**src/rtl/multicycle_sequencer.sv**
```systemverilog
// Multi-cycle control sequencer for nand_cpu: steps each instruction through FETCH..WRITEBACK,
// drives datapath stage strobes, and handles wait states, bus timeout, interrupts and perf counters.
module multicycle_sequencer #(
  parameter int TIMEOUT_CYCLES = 16,
  parameter int CNT_W          = 32,
  parameter bit SKIP_MEM       = 1'b1
) (
  input  logic             clk,
  input  logic             n_rst,
  input  logic             imem_ready,
  input  logic             dec_is_mem,
  input  logic             dec_is_halt,
  input  logic             dec_writes_reg,
  input  logic             dmem_ready,
  input  logic             irq,
  output logic             imem_req,
  output logic             ir_load,
  output logic             reg_read_en,
  output logic             alu_en,
  output logic             dmem_req,
  output logic             wb_en,
  output logic             pc_en,
  output logic             irq_ack,
  output logic             halted,
  output logic             fault,
  output logic [2:0]       stage,
  output logic [CNT_W-1:0] cycle_count,
  output logic [CNT_W-1:0] instr_count
);

  typedef enum logic [2:0] {
    S_FETCH     = 3'd0,
    S_DECODE    = 3'd1,
    S_EXECUTE   = 3'd2,
    S_MEMORY    = 3'd3,
    S_WRITEBACK = 3'd4,
    S_HALTED    = 3'd5
  } stage_e;

  localparam int WAIT_W = (TIMEOUT_CYCLES < 2) ? 1 : $clog2(TIMEOUT_CYCLES);
  localparam logic [WAIT_W-1:0] WAIT_LAST = WAIT_W'(TIMEOUT_CYCLES - 1);

  stage_e            stage_q, stage_d;
  logic [WAIT_W-1:0] wait_q, wait_d;
  logic              halted_q, halted_d;
  logic              fault_q, fault_d;
  logic [CNT_W-1:0]  cycle_q, instr_q;
  logic              retire;

  always_comb begin
    stage_d  = stage_q;
    wait_d   = wait_q;
    halted_d = halted_q;
    fault_d  = fault_q;
    retire   = 1'b0;
    case (stage_q)
      S_FETCH: begin
        if (imem_ready) begin
          stage_d = S_DECODE;
        end else if (wait_q == WAIT_LAST) begin
          stage_d  = S_HALTED;
          halted_d = 1'b1;
          fault_d  = 1'b1;
        end else begin
          wait_d = wait_q + WAIT_W'(1);
        end
      end
      S_DECODE: begin
        if (dec_is_halt) begin
          stage_d  = S_HALTED;
          halted_d = 1'b1;
          retire   = 1'b1;
        end else begin
          stage_d = S_EXECUTE;
        end
      end
      S_EXECUTE: stage_d = (dec_is_mem || !SKIP_MEM) ? S_MEMORY : S_WRITEBACK;
      S_MEMORY: begin
        // Ready in the last allowed wait cycle still completes the access.
        if (!dec_is_mem || dmem_ready) begin
          stage_d = S_WRITEBACK;
        end else if (wait_q == WAIT_LAST) begin
          stage_d  = S_HALTED;
          halted_d = 1'b1;
          fault_d  = 1'b1;
        end else begin
          wait_d = wait_q + WAIT_W'(1);
        end
      end
      S_WRITEBACK: begin
        stage_d = S_FETCH;
        retire  = 1'b1;
      end
      default: stage_d = S_HALTED;
    endcase
    if (stage_d != stage_q) wait_d = '0;
  end

  always_ff @(posedge clk or negedge n_rst) begin
    if (!n_rst) begin
      stage_q  <= S_FETCH;
      wait_q   <= '0;
      halted_q <= 1'b0;
      fault_q  <= 1'b0;
      cycle_q  <= '0;
      instr_q  <= '0;
    end else begin
      stage_q  <= stage_d;
      wait_q   <= wait_d;
      halted_q <= halted_d;
      fault_q  <= fault_d;
      if (stage_q != S_HALTED) cycle_q <= cycle_q + CNT_W'(1);
      if (retire) instr_q <= instr_q + CNT_W'(1);
    end
  end

  // Strobes are held low while reset is asserted, even though stage already reads FETCH.
  always_comb begin
    imem_req    = 1'b0;
    ir_load     = 1'b0;
    reg_read_en = 1'b0;
    alu_en      = 1'b0;
    dmem_req    = 1'b0;
    wb_en       = 1'b0;
    pc_en       = 1'b0;
    irq_ack     = 1'b0;
    if (n_rst) begin
      case (stage_q)
        S_FETCH: begin
          imem_req = 1'b1;
          ir_load  = imem_ready;
        end
        S_DECODE:  reg_read_en = 1'b1;
        S_EXECUTE: alu_en = 1'b1;
        S_MEMORY:  dmem_req = dec_is_mem;
        S_WRITEBACK: begin
          wb_en   = dec_writes_reg;
          pc_en   = 1'b1;
          irq_ack = irq;
        end
        default: ;
      endcase
    end
  end

  assign stage       = stage_q;
  assign halted      = halted_q;
  assign fault       = fault_q;
  assign cycle_count = cycle_q;
  assign instr_count = instr_q;

endmodule

```
**config.mk**
```make
export PLATFORM = asap7
export DESIGN_NAME = multicycle_sequencer
export DESIGN_NICKNAME = d
export VERILOG_FILES = /design/src/rtl/multicycle_sequencer.sv
export SDC_FILE = /design/constraint.sdc
export NUM_CORES = 1
export LEC_CHECK = 0
export BUFFER_PORTS_ARGS = -buffer_cell BUFx2_ASAP7_75t_R
export CORE_MARGIN = 1.5
export CORE_UTILIZATION = 41
export CORNER = BC
export CTS_BUF_LIST = BUFx16f_ASAP7_75t_R
export DETAILED_ROUTE_END_ITERATION = 12
export PLACE_DENSITY = 0.64
export SETUP_SLACK_MARGIN = 10.0
export SLEW_MARGIN = 40
export SYNTH_ARGS = -nofsm -noshare
export SYNTH_HDL_FRONTEND = slang
export SYNTH_SLANG_ARGS = --single-unit
```
**constraint.sdc**
```tcl
# times in ps, capacitances in fF
create_clock -name clk -period 350 [get_ports clk]
set_input_delay 17.5 -clock clk [delete_from_list [all_inputs] [get_ports clk]]
set_output_delay 17.5 -clock clk [all_outputs]
set_load 0.5 [all_outputs]
```
=== Word level (Yosys, flattened, before mapping) ===
Index checks and enable logic that the tools add are counted.

* Register bits after elaboration: 73
* Output and inout port bits: 77
* Word-level logic and storage cells: 68

* Reduce and logical (&&, ||, !) cells: 9
* Add/subtract/negate cells: 3
* Mux-type cells: 38
* Equal/unequal tests: 12

{| class="wikitable"
|+ Operator list
! operator !! number
|-
| adder 32 x 1 -> 32 bit (second input constant) || 2
|-
| 2-to-1 mux 1 bit || 24
|-
| 2-to-1 mux 4 bit || 4
|-
| 2-to-1 mux 3 bit || 5
|-
| one-hot mux 3 bit (5 select lines) || 1
|-
| != test 3 bit (second input constant) || 3
|-
| one-hot mux 4 bit (2 select lines) || 1
|-
| == test 3 x 2 -> 1 bit (second input constant) || 2
|-
| != test 2 bit (second input constant) || 3
|-
| AND reduction 3 bit || 2
|-
| nonzero test 3 bit || 2
|-
| adder 4 x 1 -> 4 bit (second input constant) || 1
|-
| == test 4 bit (second input constant) || 1
|-
| one-hot mux 1 bit (2 select lines) || 2
|-
| AND reduction 4 bit || 1
|-
| == test 3 x 1 -> 1 bit (second input constant) || 1
|-
| == test 3 bit (second input constant) || 1
|-
| zero test 3 bit || 1
|-
| != test 3 bit || 1
|-
| one-hot mux 1 bit (3 select lines) || 1
|-
| nonzero test 2 bit || 1
|-
| zero test 1 bit || 1
|-
| logical OR 1 bit || 1
|}

=== Depth between registers and ports, before layout ===
Gate-level depths: netlist of the first run.

* Word-level depth: 7
* Depth in mapped cells: 8

=== Least setup slack after synthesis of the first run ===
Ideal clock, no wire load.

* Path type: reg2reg
* From: register instr_q[15] (netlist: instr_count[15])
* To: register instr_q[29] (netlist: instr_count[29])
* Data required time: 335.3 ps
* Setup slack: 96.9 ps
* Cell stages (with the launch flop): 7
* Arrival time: 238.5 ps
* Setup time: 14.7 ps
* Cells stage by stage: DFFASRHQNx1 OR4x1 OR5x1 OR2x2 OR5x1 OR4x1 XNOR2x2

* Word-level cells in the longest chain between the ends: 1

{| class="wikitable"
|+ Ends and longest elaborated chain
! element !! RTL line !! text
|-
| from (decl) || 47 || <nowiki>logic [CNT_W-1:0] cycle_q, instr_q;</nowiki>
|-
| from (signal assigned) || 113 || <nowiki>if (retire) instr_q <= instr_q + CNT_W'(1);</nowiki>
|-
| adder 32 x 1 -> 32 bit || 113 ||
|}

Every way passes these cells.
A chain may end at the register's enable or synchronous reset.

=== Worst setup path in the final report of the first run ===
* From: register stage_q[2] (netlist: stage[2])
* To: register instr_q[28] (netlist: instr_count[28])

* Word-level cells in the longest chain between the ends: 2
* Elaborated cells on any way between the ends: 3
* Classes of those cells: eq/ne (2); mux (1)

{| class="wikitable"
|+ Ends and longest elaborated chain
! element !! RTL line !! text
|-
| from (decl) || 43 || <nowiki>stage_e stage_q, stage_d;</nowiki>
|-
| from (signal assigned) || 108 || <nowiki>stage_q <= stage_d;</nowiki>
|-
| == test 3 bit or == test 3 x 1 -> 1 bit (tied branches) || 56 || <nowiki>case (stage_q)</nowiki>
|-
| one-hot mux 1 bit (2 select lines) * || 56 ||
|}

Mark *: on every way between the ends. The rest lies on a longest branch, timed or not.

==> results of run 1 <==
==> where the power goes <==
| group | leakage [nW] | switching, mW | internal (mW) |
|---|---|---|---|
| clock | 3.23 | 0.140 | 0.241 |
| sequential | 8.14 | 0.0506 | 0.313 |
| combinational | 26.1 | 0.200 | 0.216 |
==> final cells by class <==
cell class	instances	area [um^2]
clock buffer	9	2.887
clock inverter	7	0.4666
fill	696	60.89
inverter	77	3.383
multi-input combinational	206	23.49
sequential	73	27.67
tap	84	2.449
tie	73	3.193
timing repair buffer	90	6.619
==> flip-flops by register name, indices dropped and copies added, names as in the netlist <==
register and count:
cycle_count 32, fault 1, halted 1, instr_count 32, stage 3, wait_q 4
==> routing by layer <==
layer	global-route usage (%)	share of wire (%)	vias to the layer above
M6	0	0	0
M4	2.699	8.9	53
M1	-	-	1431
M5	2.356	3.8	0
M7	0	0	-
M2	13.55	39	2071
M3	11.96	49	209
==> final timing paths <==
kind | slack [ps] | end | from
max in group asynchronous | 270 | instr_count[26]$_DFFE_PN0P_ | n_rst
min reg2reg | 37 | halted$_DFFE_PN0P_ | halted$_DFFE_PN0P_
max reg2reg | 58 | instr_count[28]$_DFFE_PN0P_ | stage[2]$_DFF_PN0_
min in group asynchronous | 12 | stage[2]$_DFF_PN0_ | n_rst
max | 58 | instr_count[28]$_DFFE_PN0P_ | stage[2]$_DFF_PN0_
min | 10 | stage[2]$_DFF_PN0_ | dec_is_mem
==> kinds of logic after synthesis <==
family                    after synthesis  share of synthesized area, %
and+or+nand+nor                       117                         19.99
buffers and inverters                  85                         7.360
DFF                                    73                         50.07
xor gates and xnor gates               49                         14.32
AOI/OAI and AO/OA                      40                         8.177
other                                   1                       0.07913
==> cell usage after synthesis <==
cell          n
INVx1        76
DFFASRHQNx1  73
XNOR2x2      43
OR3x1        29
OR4x1        18
AND2x2       15
OAI21x1      13
NOR2x1       12
AO21x1       11
OR2x2        10
OR5x1         9
AND3x1        8
OA21x2        6
AND4x1        5
AOI21x1       5
BUFx2         5
NAND2x1       4
XNOR2x1       4
OR4x2         3
AO32x1        2
BUFx3         2
OR2x4         2
XOR2x2        2
AND5x1        1
AO211x2       1
AO221x1       1
AO31x2        1
BUFx6f        1
INVx2         1
OR3x4         1
TIEHIx1       1
==> cells in the final DEF (no fill, tap or decap), drive strengths merged <==
master / n
AND2: 15
AND3: 8
AND4: 5
AND5: 1
AO21: 11
AO211: 1
AO221: 1
AO31: 1
AO32: 2
AOI21: 5
BUF: 99
DFFASRHQN: 73
INV: 84
NAND2: 4
NOR2: 12
OA21: 6
OAI21: 13
OR2: 12
OR3: 30
OR4: 21
OR5: 9
TIEHI: 73
XNOR2: 47
XOR2: 2
==> worst reg2reg max path: cells and delay by family, from the launching register on <==
kind	cells	stage delay, ps
AND/OR/NAND/NOR	3	139
flip-flops	1	38
XOR/XNOR	1	22
AO/OA/AOI/OAI	1	22
buffers and inverters	2	55
==> metrics by stage <==
step | setup WS, ps | area, um^2
2_1_floorplan | 96.88 | 58.42
4_1_cts | 56.97 | 70.16
3_3_place_gp | 64.33 | 66.66
5_1_grt | 49.01 | 70.16
3_5_place_dp | 60.15 | 66.66
6_report | 58.36 | 70.16
==> results.md, run 1 <==
* Vias in the first global route at 3613
* Worst-Skew Late Latency at approximately 37 ps
* Hold Crit Class: primary input to register
* Area growth from synthesis to layout at 26.93%
* CTS H-tree depth at 3
* Gr ovfl total at 0
* Final worst path period share at between 80 and 90%
* Core box area at 131.0 um^2
* Synth warn at 1
* Final Non-Filler Cells at about 620
* First-pass GRT wire length at between 1.5 and 2 mm
* WP depth at 7
* Final Max Slew Viols at 0
* Worst Path Buf+Inv at 2
* Slowest CP cell: OR5x1
* CTS tree: built
* R2R depth at 7
* Crit-path max FO at 13
* Min Hold Slack at between 10 and 15 ps
* M2 Wirelength at 406 um
* Flops & latches, synth at 73
* Tmin final at 291.6 ps
* Max stage delay on crit path at between 60 and 70 ps
* Final ANT Viol Nets at 0
* CTS resizes at 0
* DR vias at 3764
* Crit path cell chain: BUFx3, INVx1, OR3x1, AO21x1, OR5x1, OR5x1, XNOR2x2
* Final Hold Vio Count at 0
* Leakage at around 38 nW
* Height of the die at about 15 um
* DP Cell Count at around 600
* Fmax at 3.429 GHz
* DRC Markers at 0
* Clock transition at the registers of the reported paths at 9 ps
* Die ar. at 213.5 um^2
* DR WL/cell at 1.701 um
* Worst Hold Path Cells at 3
* Die Wd at between 10 and 15 um
* GP Congestion at ~0.53
* Max clock buf depth at 2
* Post-Syn Area per Cell at roughly 0.15 um^2
* Max_slew headroom at about half
* CTS root buf: BUFx16f
* # diodes at 0
* CP endpoint kind: register
* Post-synthesis sequential area ratio at 50.07%
* Post-layout power at between 1 and 1.5 mW
* Worst-margin pin slew at about 160 ps
* Top cell by count, worst path: OR5x1
* Initial DRC Count at 134
* Critical path launch point type: register
* Drt first pass iters at 4
* Power Density at 16560 mW/mm^2
* Overall routed net length at 1.053 mm
* Setup violations, final at 0
* Mapped cell area at between 50 and 60 um^2
* Net count, final at ~540
* Status: finished clean
* WL M4 at around 94 um
* Post-CTS Repair Setup Buffers at 0
* IO Port Bufs at 84
* Post-synth top area cell: DFFASRHQNx1
* CTS Hold Bufs at 2
* Gate Count Post-Synth at 365
* RSZ-0062 raised after global routing: false
* Worst Path Arrival at 313 ps
* Final core occ at about 54%
* Maxcap violations at 0
* Pin count of the biggest net entering global routing at 67
* Initial Util at a little over two fifths
* Setup_tns at 0 ps
* Synth top area cells: DFFASRHQNx1 50%, XNOR2x2 12%, INVx1 6.0%
* CTS Sinks at 73
* M3 WL post-DR at 512 um
* Synth cell types at 31
* Floorplan row count at 42
* Top delay family on crit path: simple AND/OR/NAND/NOR gates
* Yosys top cell area share at between 50% and 60%
* Max Clock Skew at between 2 and 3 ps
* Setup CP Type: register to register
* Hpwl dp at roughly 800 um
* WP data required at ~370 ps
* Share of layout cells above drive strength 1 at 35.51%
* Vias per inst at 6.081
* I/O pin cnt at between 80 and 90
* Peak VDD IR at 4607 uV
* CTS Buf Count at 9
* GRT Overall Usage at between 6 and 7%
Power figures use the tool's default switching activity.
==> inputs of run 2 (changes only) <==
==> constraint.sdc (replaced) <==
# times in ps, capacitances in fF
create_clock -name clk -period 300 [get_ports clk]
set_input_delay 15 -clock clk [delete_from_list [all_inputs] [get_ports clk]]
set_output_delay 15 -clock clk [all_outputs]
set_load 0.5 [all_outputs]
==> results.md, run 2 (synthesis gave the netlist of run 1 again) <==
* Power Density at 19280 mW/mm^2 (+16%)
* Hold Crit Class: primary input to register
* Tmin final at 271.0 ps (-20.69 ps)
* Core box area at 131.0 um^2 (unchanged)
* Net count, final at 540 (+0.37%)
* Die Wd at 14.61 um (unchanged)
* Floorplan row count at 42 (unchanged)
* DR vias at 3731 (-0.88%)
* Drt first pass iters at 4 (unchanged)
* Leakage at 37.58 nW (+0.15%)
* Top delay family on crit path: simple AND/OR/NAND/NOR gates
* Peak VDD IR at 5875 uV (+28%)
* Final Hold Vio Count at 0 (unchanged)
* Worst Setup SP: cycle_count[15]$_DFFE_PN0P_
* DP Cell Count at 603 (+0.33%)
* Psw at 452.3 uW (+16%)
* CTS root buf: BUFx16f
* Gr ovfl total at 0 (unchanged)
* Min Hold Slack at 7.382 ps (-2.759 ps)
* Die ar. at 213.5 um^2 (unchanged)
* Post-layout power at 1.354 mW (+17%)
* Worst Path Arrival at 293 ps (-20 ps)
* Clock transition at the registers of the reported paths at 8 ps (about the same)
* Final Max Slew Viols at 0 (unchanged)
* CTS Hold Bufs at 2 (unchanged)
* Worst Path Buf+Inv at 0 (-2)
* RSZ-0062 raised after global routing: false
* Overall routed net length at 1.043 mm (-0.95%)
* CP endpoint kind: register
* DR WL/cell at 1.680 um (-1.3%)
* Top cell by count, worst path: OR5x1
* CTS tree: built
* Final worst path period share at 90.32% (+7.0 points)
* Area growth from synthesis to layout at 27.12%
* Hpwl dp at 807.9 um (-1.0%)
* CTS Buf Count at 9 (unchanged)
* IO Port Bufs at 84 (unchanged)
* Worst-margin pin slew at 147.7 ps (-8.671 ps)
* Crit-path max FO at 9 (-4)
* CTS resizes at 0 (unchanged)
* I/O pin cnt at 85 (unchanged)
* Vias per inst at 6.008 (-1.2%)
* # diodes at 0 (unchanged)
* GP Congestion at 0.5278 (-0.15%)
* Setup CP Type: register to register
* Sw frac at 33.40% (-0.25 points)
* Vias in the first global route at 3518 (-2.6%)
* Max Clock Skew at 3.904 ps (+1.176 ps)
* Pint at 902.0 uW (+17%)
* Final Non-Filler Cells at 621 (+0.32%)
* Share of layout cells above drive strength 1 at 35.57% (+0.054 points)
* Setup_tns at 0 ps (unchanged)
* Worst-Skew Late Latency at 38 ps (about the same)
* Worst hold start: dec_is_mem
* First-pass GRT wire length at 1.714 mm (-0.75%)
* Most common cell after layout, fill and taps aside: BUFx2
* Crit path cell chain: OR5x1, OR3x1, OR5x1, OR4x1, OR5x1, XNOR2x1
* Initial Util at 42.18% (unchanged)
* CTS Sinks at 73 (unchanged)
* Slowest CP cell: DFFASRHQNx1
* Fmax at 3.691 GHz (+7.6%)
* Final ANT Viol Nets at 0 (unchanged)
* CTS H-tree depth at 3 (unchanged)
* Comb power frac at 36.0% (+0.2 points)
* Part of the power in the clock network at 32.3% (-0.5 points)
* Reg-to-reg critical path startpoint: cycle_count[15]$_DFFE_PN0P_
* Initial DRC Count at 81 (-40%)
* Post-CTS Repair Setup Buffers at 0 (unchanged)
* Final core occ at 53.62% (+0.078 points)
* Status: finished clean
* Max_slew headroom at 53.84% (+2.7 points)
* Commonest non-fill, non-tap cells in the layout: 86 x BUFx2, 78 x INVx1, 73 x DFFASRHQNx1, 73 x TIEHIx1, 43 x XNOR2x2
* Height of the die at 14.61 um (unchanged)
* Max clock buf depth at 2 (unchanged)
* Maxcap violations at 0 (unchanged)
* Pin count of the biggest net entering global routing at 64 (-4.5%)
* Setup violations, final at 0 (unchanged)
* Max stage delay on crit path at 52 ps (-8 ps)
* WP data required at 322 ps (-50 ps)
* DRC Markers at 0 (unchanged)
* Sequential Power Share at 31.7% (+0.4 points)
* GRT Overall Usage at 6.288% (+0.067 points)
* Critical path launch point type: register
[run 2: cell count changes in the layout (fill, tap and decap cells not counted)]
cell	before	now
BUFx3	4	6
INVx2	2	5
INVx1	77	78
INVx3	5	1
[run 2: layout make-up]
class                   instances  area (um^2)
fillers                       721        60.78
flip-flops and latches         73        27.67
multi-input cells             206        23.49
repair buffers                 92        6.794
inverters                      77        3.383
tie cells                      73        3.193
clock buffers                   9        2.887
well taps                      84        2.449
clock inverters                 7       0.3937
[run 2: final timing paths]
check / endpoint / slack [ps] / cells after the start
worst max-delay path: cycle_count[31]$_DFFE_PN0P_ / 29 / 6
worst min-delay path: stage[2]$_DFF_PN0_ / 7 / 3
worst max register to register: cycle_count[31]$_DFFE_PN0P_ / 29 / 6
worst min register to register: halted$_DFFE_PN0P_ / 38 / 1
max in group asynchronous: instr_count[22]$_DFFE_PN0P_ / 228 / 3
min in group asynchronous: stage[1]$_DFF_PN0_ / 13 / 3
[run 2: worst register-to-register path: cells and delay by family, from the launching register on]
family	cells	stage delay (ps)
XOR/XNOR	1	10
flip-flops	1	52
AND/OR/NAND/NOR	5	193
[run 2: per-stage QoR]
stage	worst slack (ps)	area, um^2
2_1_floorplan	46.88	58.42
3_3_place_gp	35.02	66.83
3_5_place_dp	32.62	66.83
4_1_cts	29.30	70.26
5_1_grt	23.27	70.26
6_report	29.04	70.26
[run 2: power by group through the flow]
stage	Sequential (mW)	Clock [mW]	Combinational, mW
after floorplan	0.422	0	0.380
after global routing	0.436	0.456	0.515
after detailed placement	0.435	0	0.489
after CTS	0.430	0.443	0.493
after global placement	0.433	0	0.487
final	0.430	0.437	0.487
[run 2: routing by layer]
metal  share of wire (%)  vias up  wire length (um)  global-route usage, %
M6                     0        0                 0                      0
M1                     -     1436                 -                      -
M3                    50      190               521                  12.31
M4                   9.4       50                98                  3.183
M5                   2.3        0                24                  1.834
M2                    38     2055               398                  13.52
M7                     0        -                 0                      0
==> inputs of run 3 (changes only) <==
--- a/config.mk
+++ b/config.mk
@@ -11,7 +11,7 @@
 export CORNER = BC
 export CTS_BUF_LIST = BUFx16f_ASAP7_75t_R
 export DETAILED_ROUTE_END_ITERATION = 12
-export PLACE_DENSITY = 0.64
+export PLACE_DENSITY = 0.66
 export SETUP_SLACK_MARGIN = 10.0
 export SLEW_MARGIN = 40
 export SYNTH_ARGS = -nofsm -noshare
==> constraint.sdc (replaced) <==
# times in ps, capacitances in fF
create_clock -name clk -period 220 [get_ports clk]
set_input_delay 11 -clock clk [delete_from_list [all_inputs] [get_ports clk]]
set_output_delay 11 -clock clk [all_outputs]
set_load 0.5 [all_outputs]
==> results.md, run 3 (synthesis gave the netlist of run 1 again) <==
* Status: finished with violations
* Failing checks: negative setup slack
* Final worst path period share at 109.5% (+19 points)
* Hpwl dp at 861.1 um (+6.6%)
* Hold Crit Class: primary input to asynchronous set/reset pin
* Worst-margin pin slew at 121.0 ps (-26.71 ps)
* # fillers at 661 (-8.3%)
* Max_slew headroom at 62.19% (+8.3 points)
* Min Hold Slack at 1.008 ps (-6.373 ps)
* Max Clock Skew at 3.049 ps (-0.8548 ps)
* Critical path launch point type: register
* Sequential Power Share at 26.2% (-5.5 points)
* First-pass GRT wire length at 1.877 mm (+9.5%)
* Comb power frac at 45.2% (+9.2 points)
* Final Non-Filler Cells at 707 (+14%)
* Setup violations, final at 14 (+14)
* Final WS setup at -20.87 ps (-49.91 ps)
* Worst-Skew Late Latency at 37 ps (about the same)
* Psw at 680.1 uW (+50%)
* DP Cell Count at 655 (+8.6%)
* CTS tree: built
* CTS H-tree depth at 3 (unchanged)
* Leakage at 50.66 nW (+35%)
* Gr ovfl total at 0 (unchanged)
* Floorplan row count at 42 (unchanged)
* Fmax at 4.152 GHz (+12%)
* CTS root buf: BUFx16f
* Commonest non-fill, non-tap cells in the layout: 86 x BUFx2, 77 x BUFx3, 74 x INVx1
* IO Port Bufs at 84 (unchanged)
* Busiest grt layer: M2
* DR vias at 4151 (+11%)
* Sw frac at 32.19% (-1.2 points)
* Final Max Slew Viols at 0 (unchanged)
* Maxcap violations at 0 (unchanged)
* Drt first pass iters at 3 (-1)
* Vias in the first global route at 4031 (+15%)
* Height of the die at 14.61 um (unchanged)
* WP data required at 242 ps (-80 ps)
* Die ar. at 213.5 um^2 (unchanged)
* Most common cell after layout, fill and taps aside: BUFx2
* Overall routed net length at 1.150 mm (+10%)
* DR WL/cell at 1.627 um (-3.2%)
* Pin count of the biggest net entering global routing at 70 (+9.4%)
* Setup_tns at -174.3 ps (-174.3 ps)
* GR Util M2 at 14.50% (+0.99 points)
* Initial DRC Count at 121 (+49%)
* DRC Markers at 0 (unchanged)
* CTS Buf Count at 9 (unchanged)
* GP Congestion at 0.5439 (+3.1%)
* Share of layout cells above drive strength 1 at 46.07% (+10 points)
* RSZ-0062 raised after global routing: true
* CP endpoint kind: register
* Net count, final at 626 (+16%)
* GRT Overall Usage at 6.799% (+0.51 points)
* Worst Path Arrival at 263 ps (-30 ps)
* I/O pin cnt at 85 (unchanged)
* Pint at 1.432 mW (+59%)
* Final ANT Viol Nets at 0 (unchanged)
* CTS Sinks at 73 (unchanged)
* GR Util M4 at 2.717% (-0.47 points)
* Die Wd at 14.61 um (unchanged)
* M3 GRT Util at 13.62% (+1.3 points)
* Crit-path max FO at 6 (-3)
* Clock transition at the registers of the reported paths at 9 ps (about the same)
* Area growth from synthesis to layout at 43.50%
* Power Density at 26630 mW/mm^2 (+38%)
* Max clock buf depth at 2 (unchanged)
* Part of the power in the clock network at 28.6% (-3.7 points)
* Post-layout power at 2.112 mW (+56%)
* Setup CP Type: register to register
* # diodes at 0 (unchanged)
* Tmin final at 240.9 ps (-30.09 ps)
* Initial Util at 42.18% (unchanged)
* Vias per inst at 5.871 (-2.3%)
* Peak VDD IR at 9784 uV (+67%)
* Final Hold Vio Count at 0 (unchanged)
* Core box area at 131.0 um^2 (unchanged)
==> run 3: cell types whose count changed in the layout (fill, tap and decap cells not counted), moves of 2 or more <==
cell / before / now
BUFx3: 6 / 77
BUFx6f: 0 / 15
INVx1: 78 / 74
INVx2: 5 / 8
NOR2x1: 12 / 10
NOR2x2: 0 / 2
OR2x6: 0 / 2
==> run 3: final timing paths <==
kind / start / to / slack (ps) / cells past startpoint
worst min-delay path: n_rst / wait_q[2]$_DFFE_PN0P_ / 1 / 3
worst max register to register: cycle_count[15]$_DFFE_PN0P_ / cycle_count[28]$_DFFE_PN0P_ / -21 / 9
worst min register to register: halted$_DFFE_PN0P_ / halted$_DFFE_PN0P_ / 37 / 1
min in group clk: dec_is_mem / stage[2]$_DFF_PN0_ / 4 / 3
worst max-delay path: cycle_count[15]$_DFFE_PN0P_ / cycle_count[28]$_DFFE_PN0P_ / -21 / 9
max in group asynchronous: n_rst / cycle_count[12]$_DFFE_PN0P_ / 170 / 3
==> run 3: stage by stage <==
step / setup slack [ps] / instance area [um^2] / utilization, %
6_report: -20.87 / 79.32 / 60.53
5_1_grt: -26.86 / 79.32 / 60.53
4_1_cts: -19.59 / 78.24 / 59.70
3_5_place_dp: -27.16 / 71.65 / 54.67
3_3_place_gp: -24.72 / 71.65 / 54.67
2_1_floorplan: -32.86 / 58.64 / -
==> run 3: layout make-up <==
cell class                      count  area, um^2  share of cell area, %
Sequential cell                    73       27.67                  34.89
Multi-Input combinational cell    206       24.07                  30.35
Timing Repair Buffer              178       15.19                  19.15
Inverter                           77       3.412                  4.301
Tie cell                           73       3.193                  4.026
Clock buffer                        9       2.887                  3.640
Tap cell                           84       2.449                  3.088
Clock inverter                      7      0.4374                 0.5515
==> run 3: metal layers <==
metal	vias up	routed length, um
M6	0	0
M3	207	581
M1	1607	-
M2	2283	430
M7	-	0
M5	0	36
M4	54	102
==> run 3: timing repair <==
action / CTS / global route
hold endpoints to repair: 4 / 0
pin swaps: 39 / 24
setup endpoints to repair: 32 / 39
gates resized for setup: 21 / 9
setup buffers: 25 / 9
cloned: 1 / 0
hold buffers: 2 / 0
==> run 3: power by group through the flow <==
stage,sequential [mW],clock (mW),combinational (mW)
after floorplan,0.577,0,0.523
after global placement,0.559,0,0.820
after detailed placement,0.562,0,0.825
after CTS,0.555,0.610,0.937
after global routing,0.559,0.631,1.00
final,0.554,0.604,0.954
==> run 3: critical path, stage by stage (launching register included) <==
cell and delay, ps:
DFFASRHQNx1 42, OR5x1 37, OR3x1 23, OR5x1 31, OR4x1 29, BUFx6f 16, BUFx6f 13, BUFx6f 12
OAI21x1 7, AND2x2 16
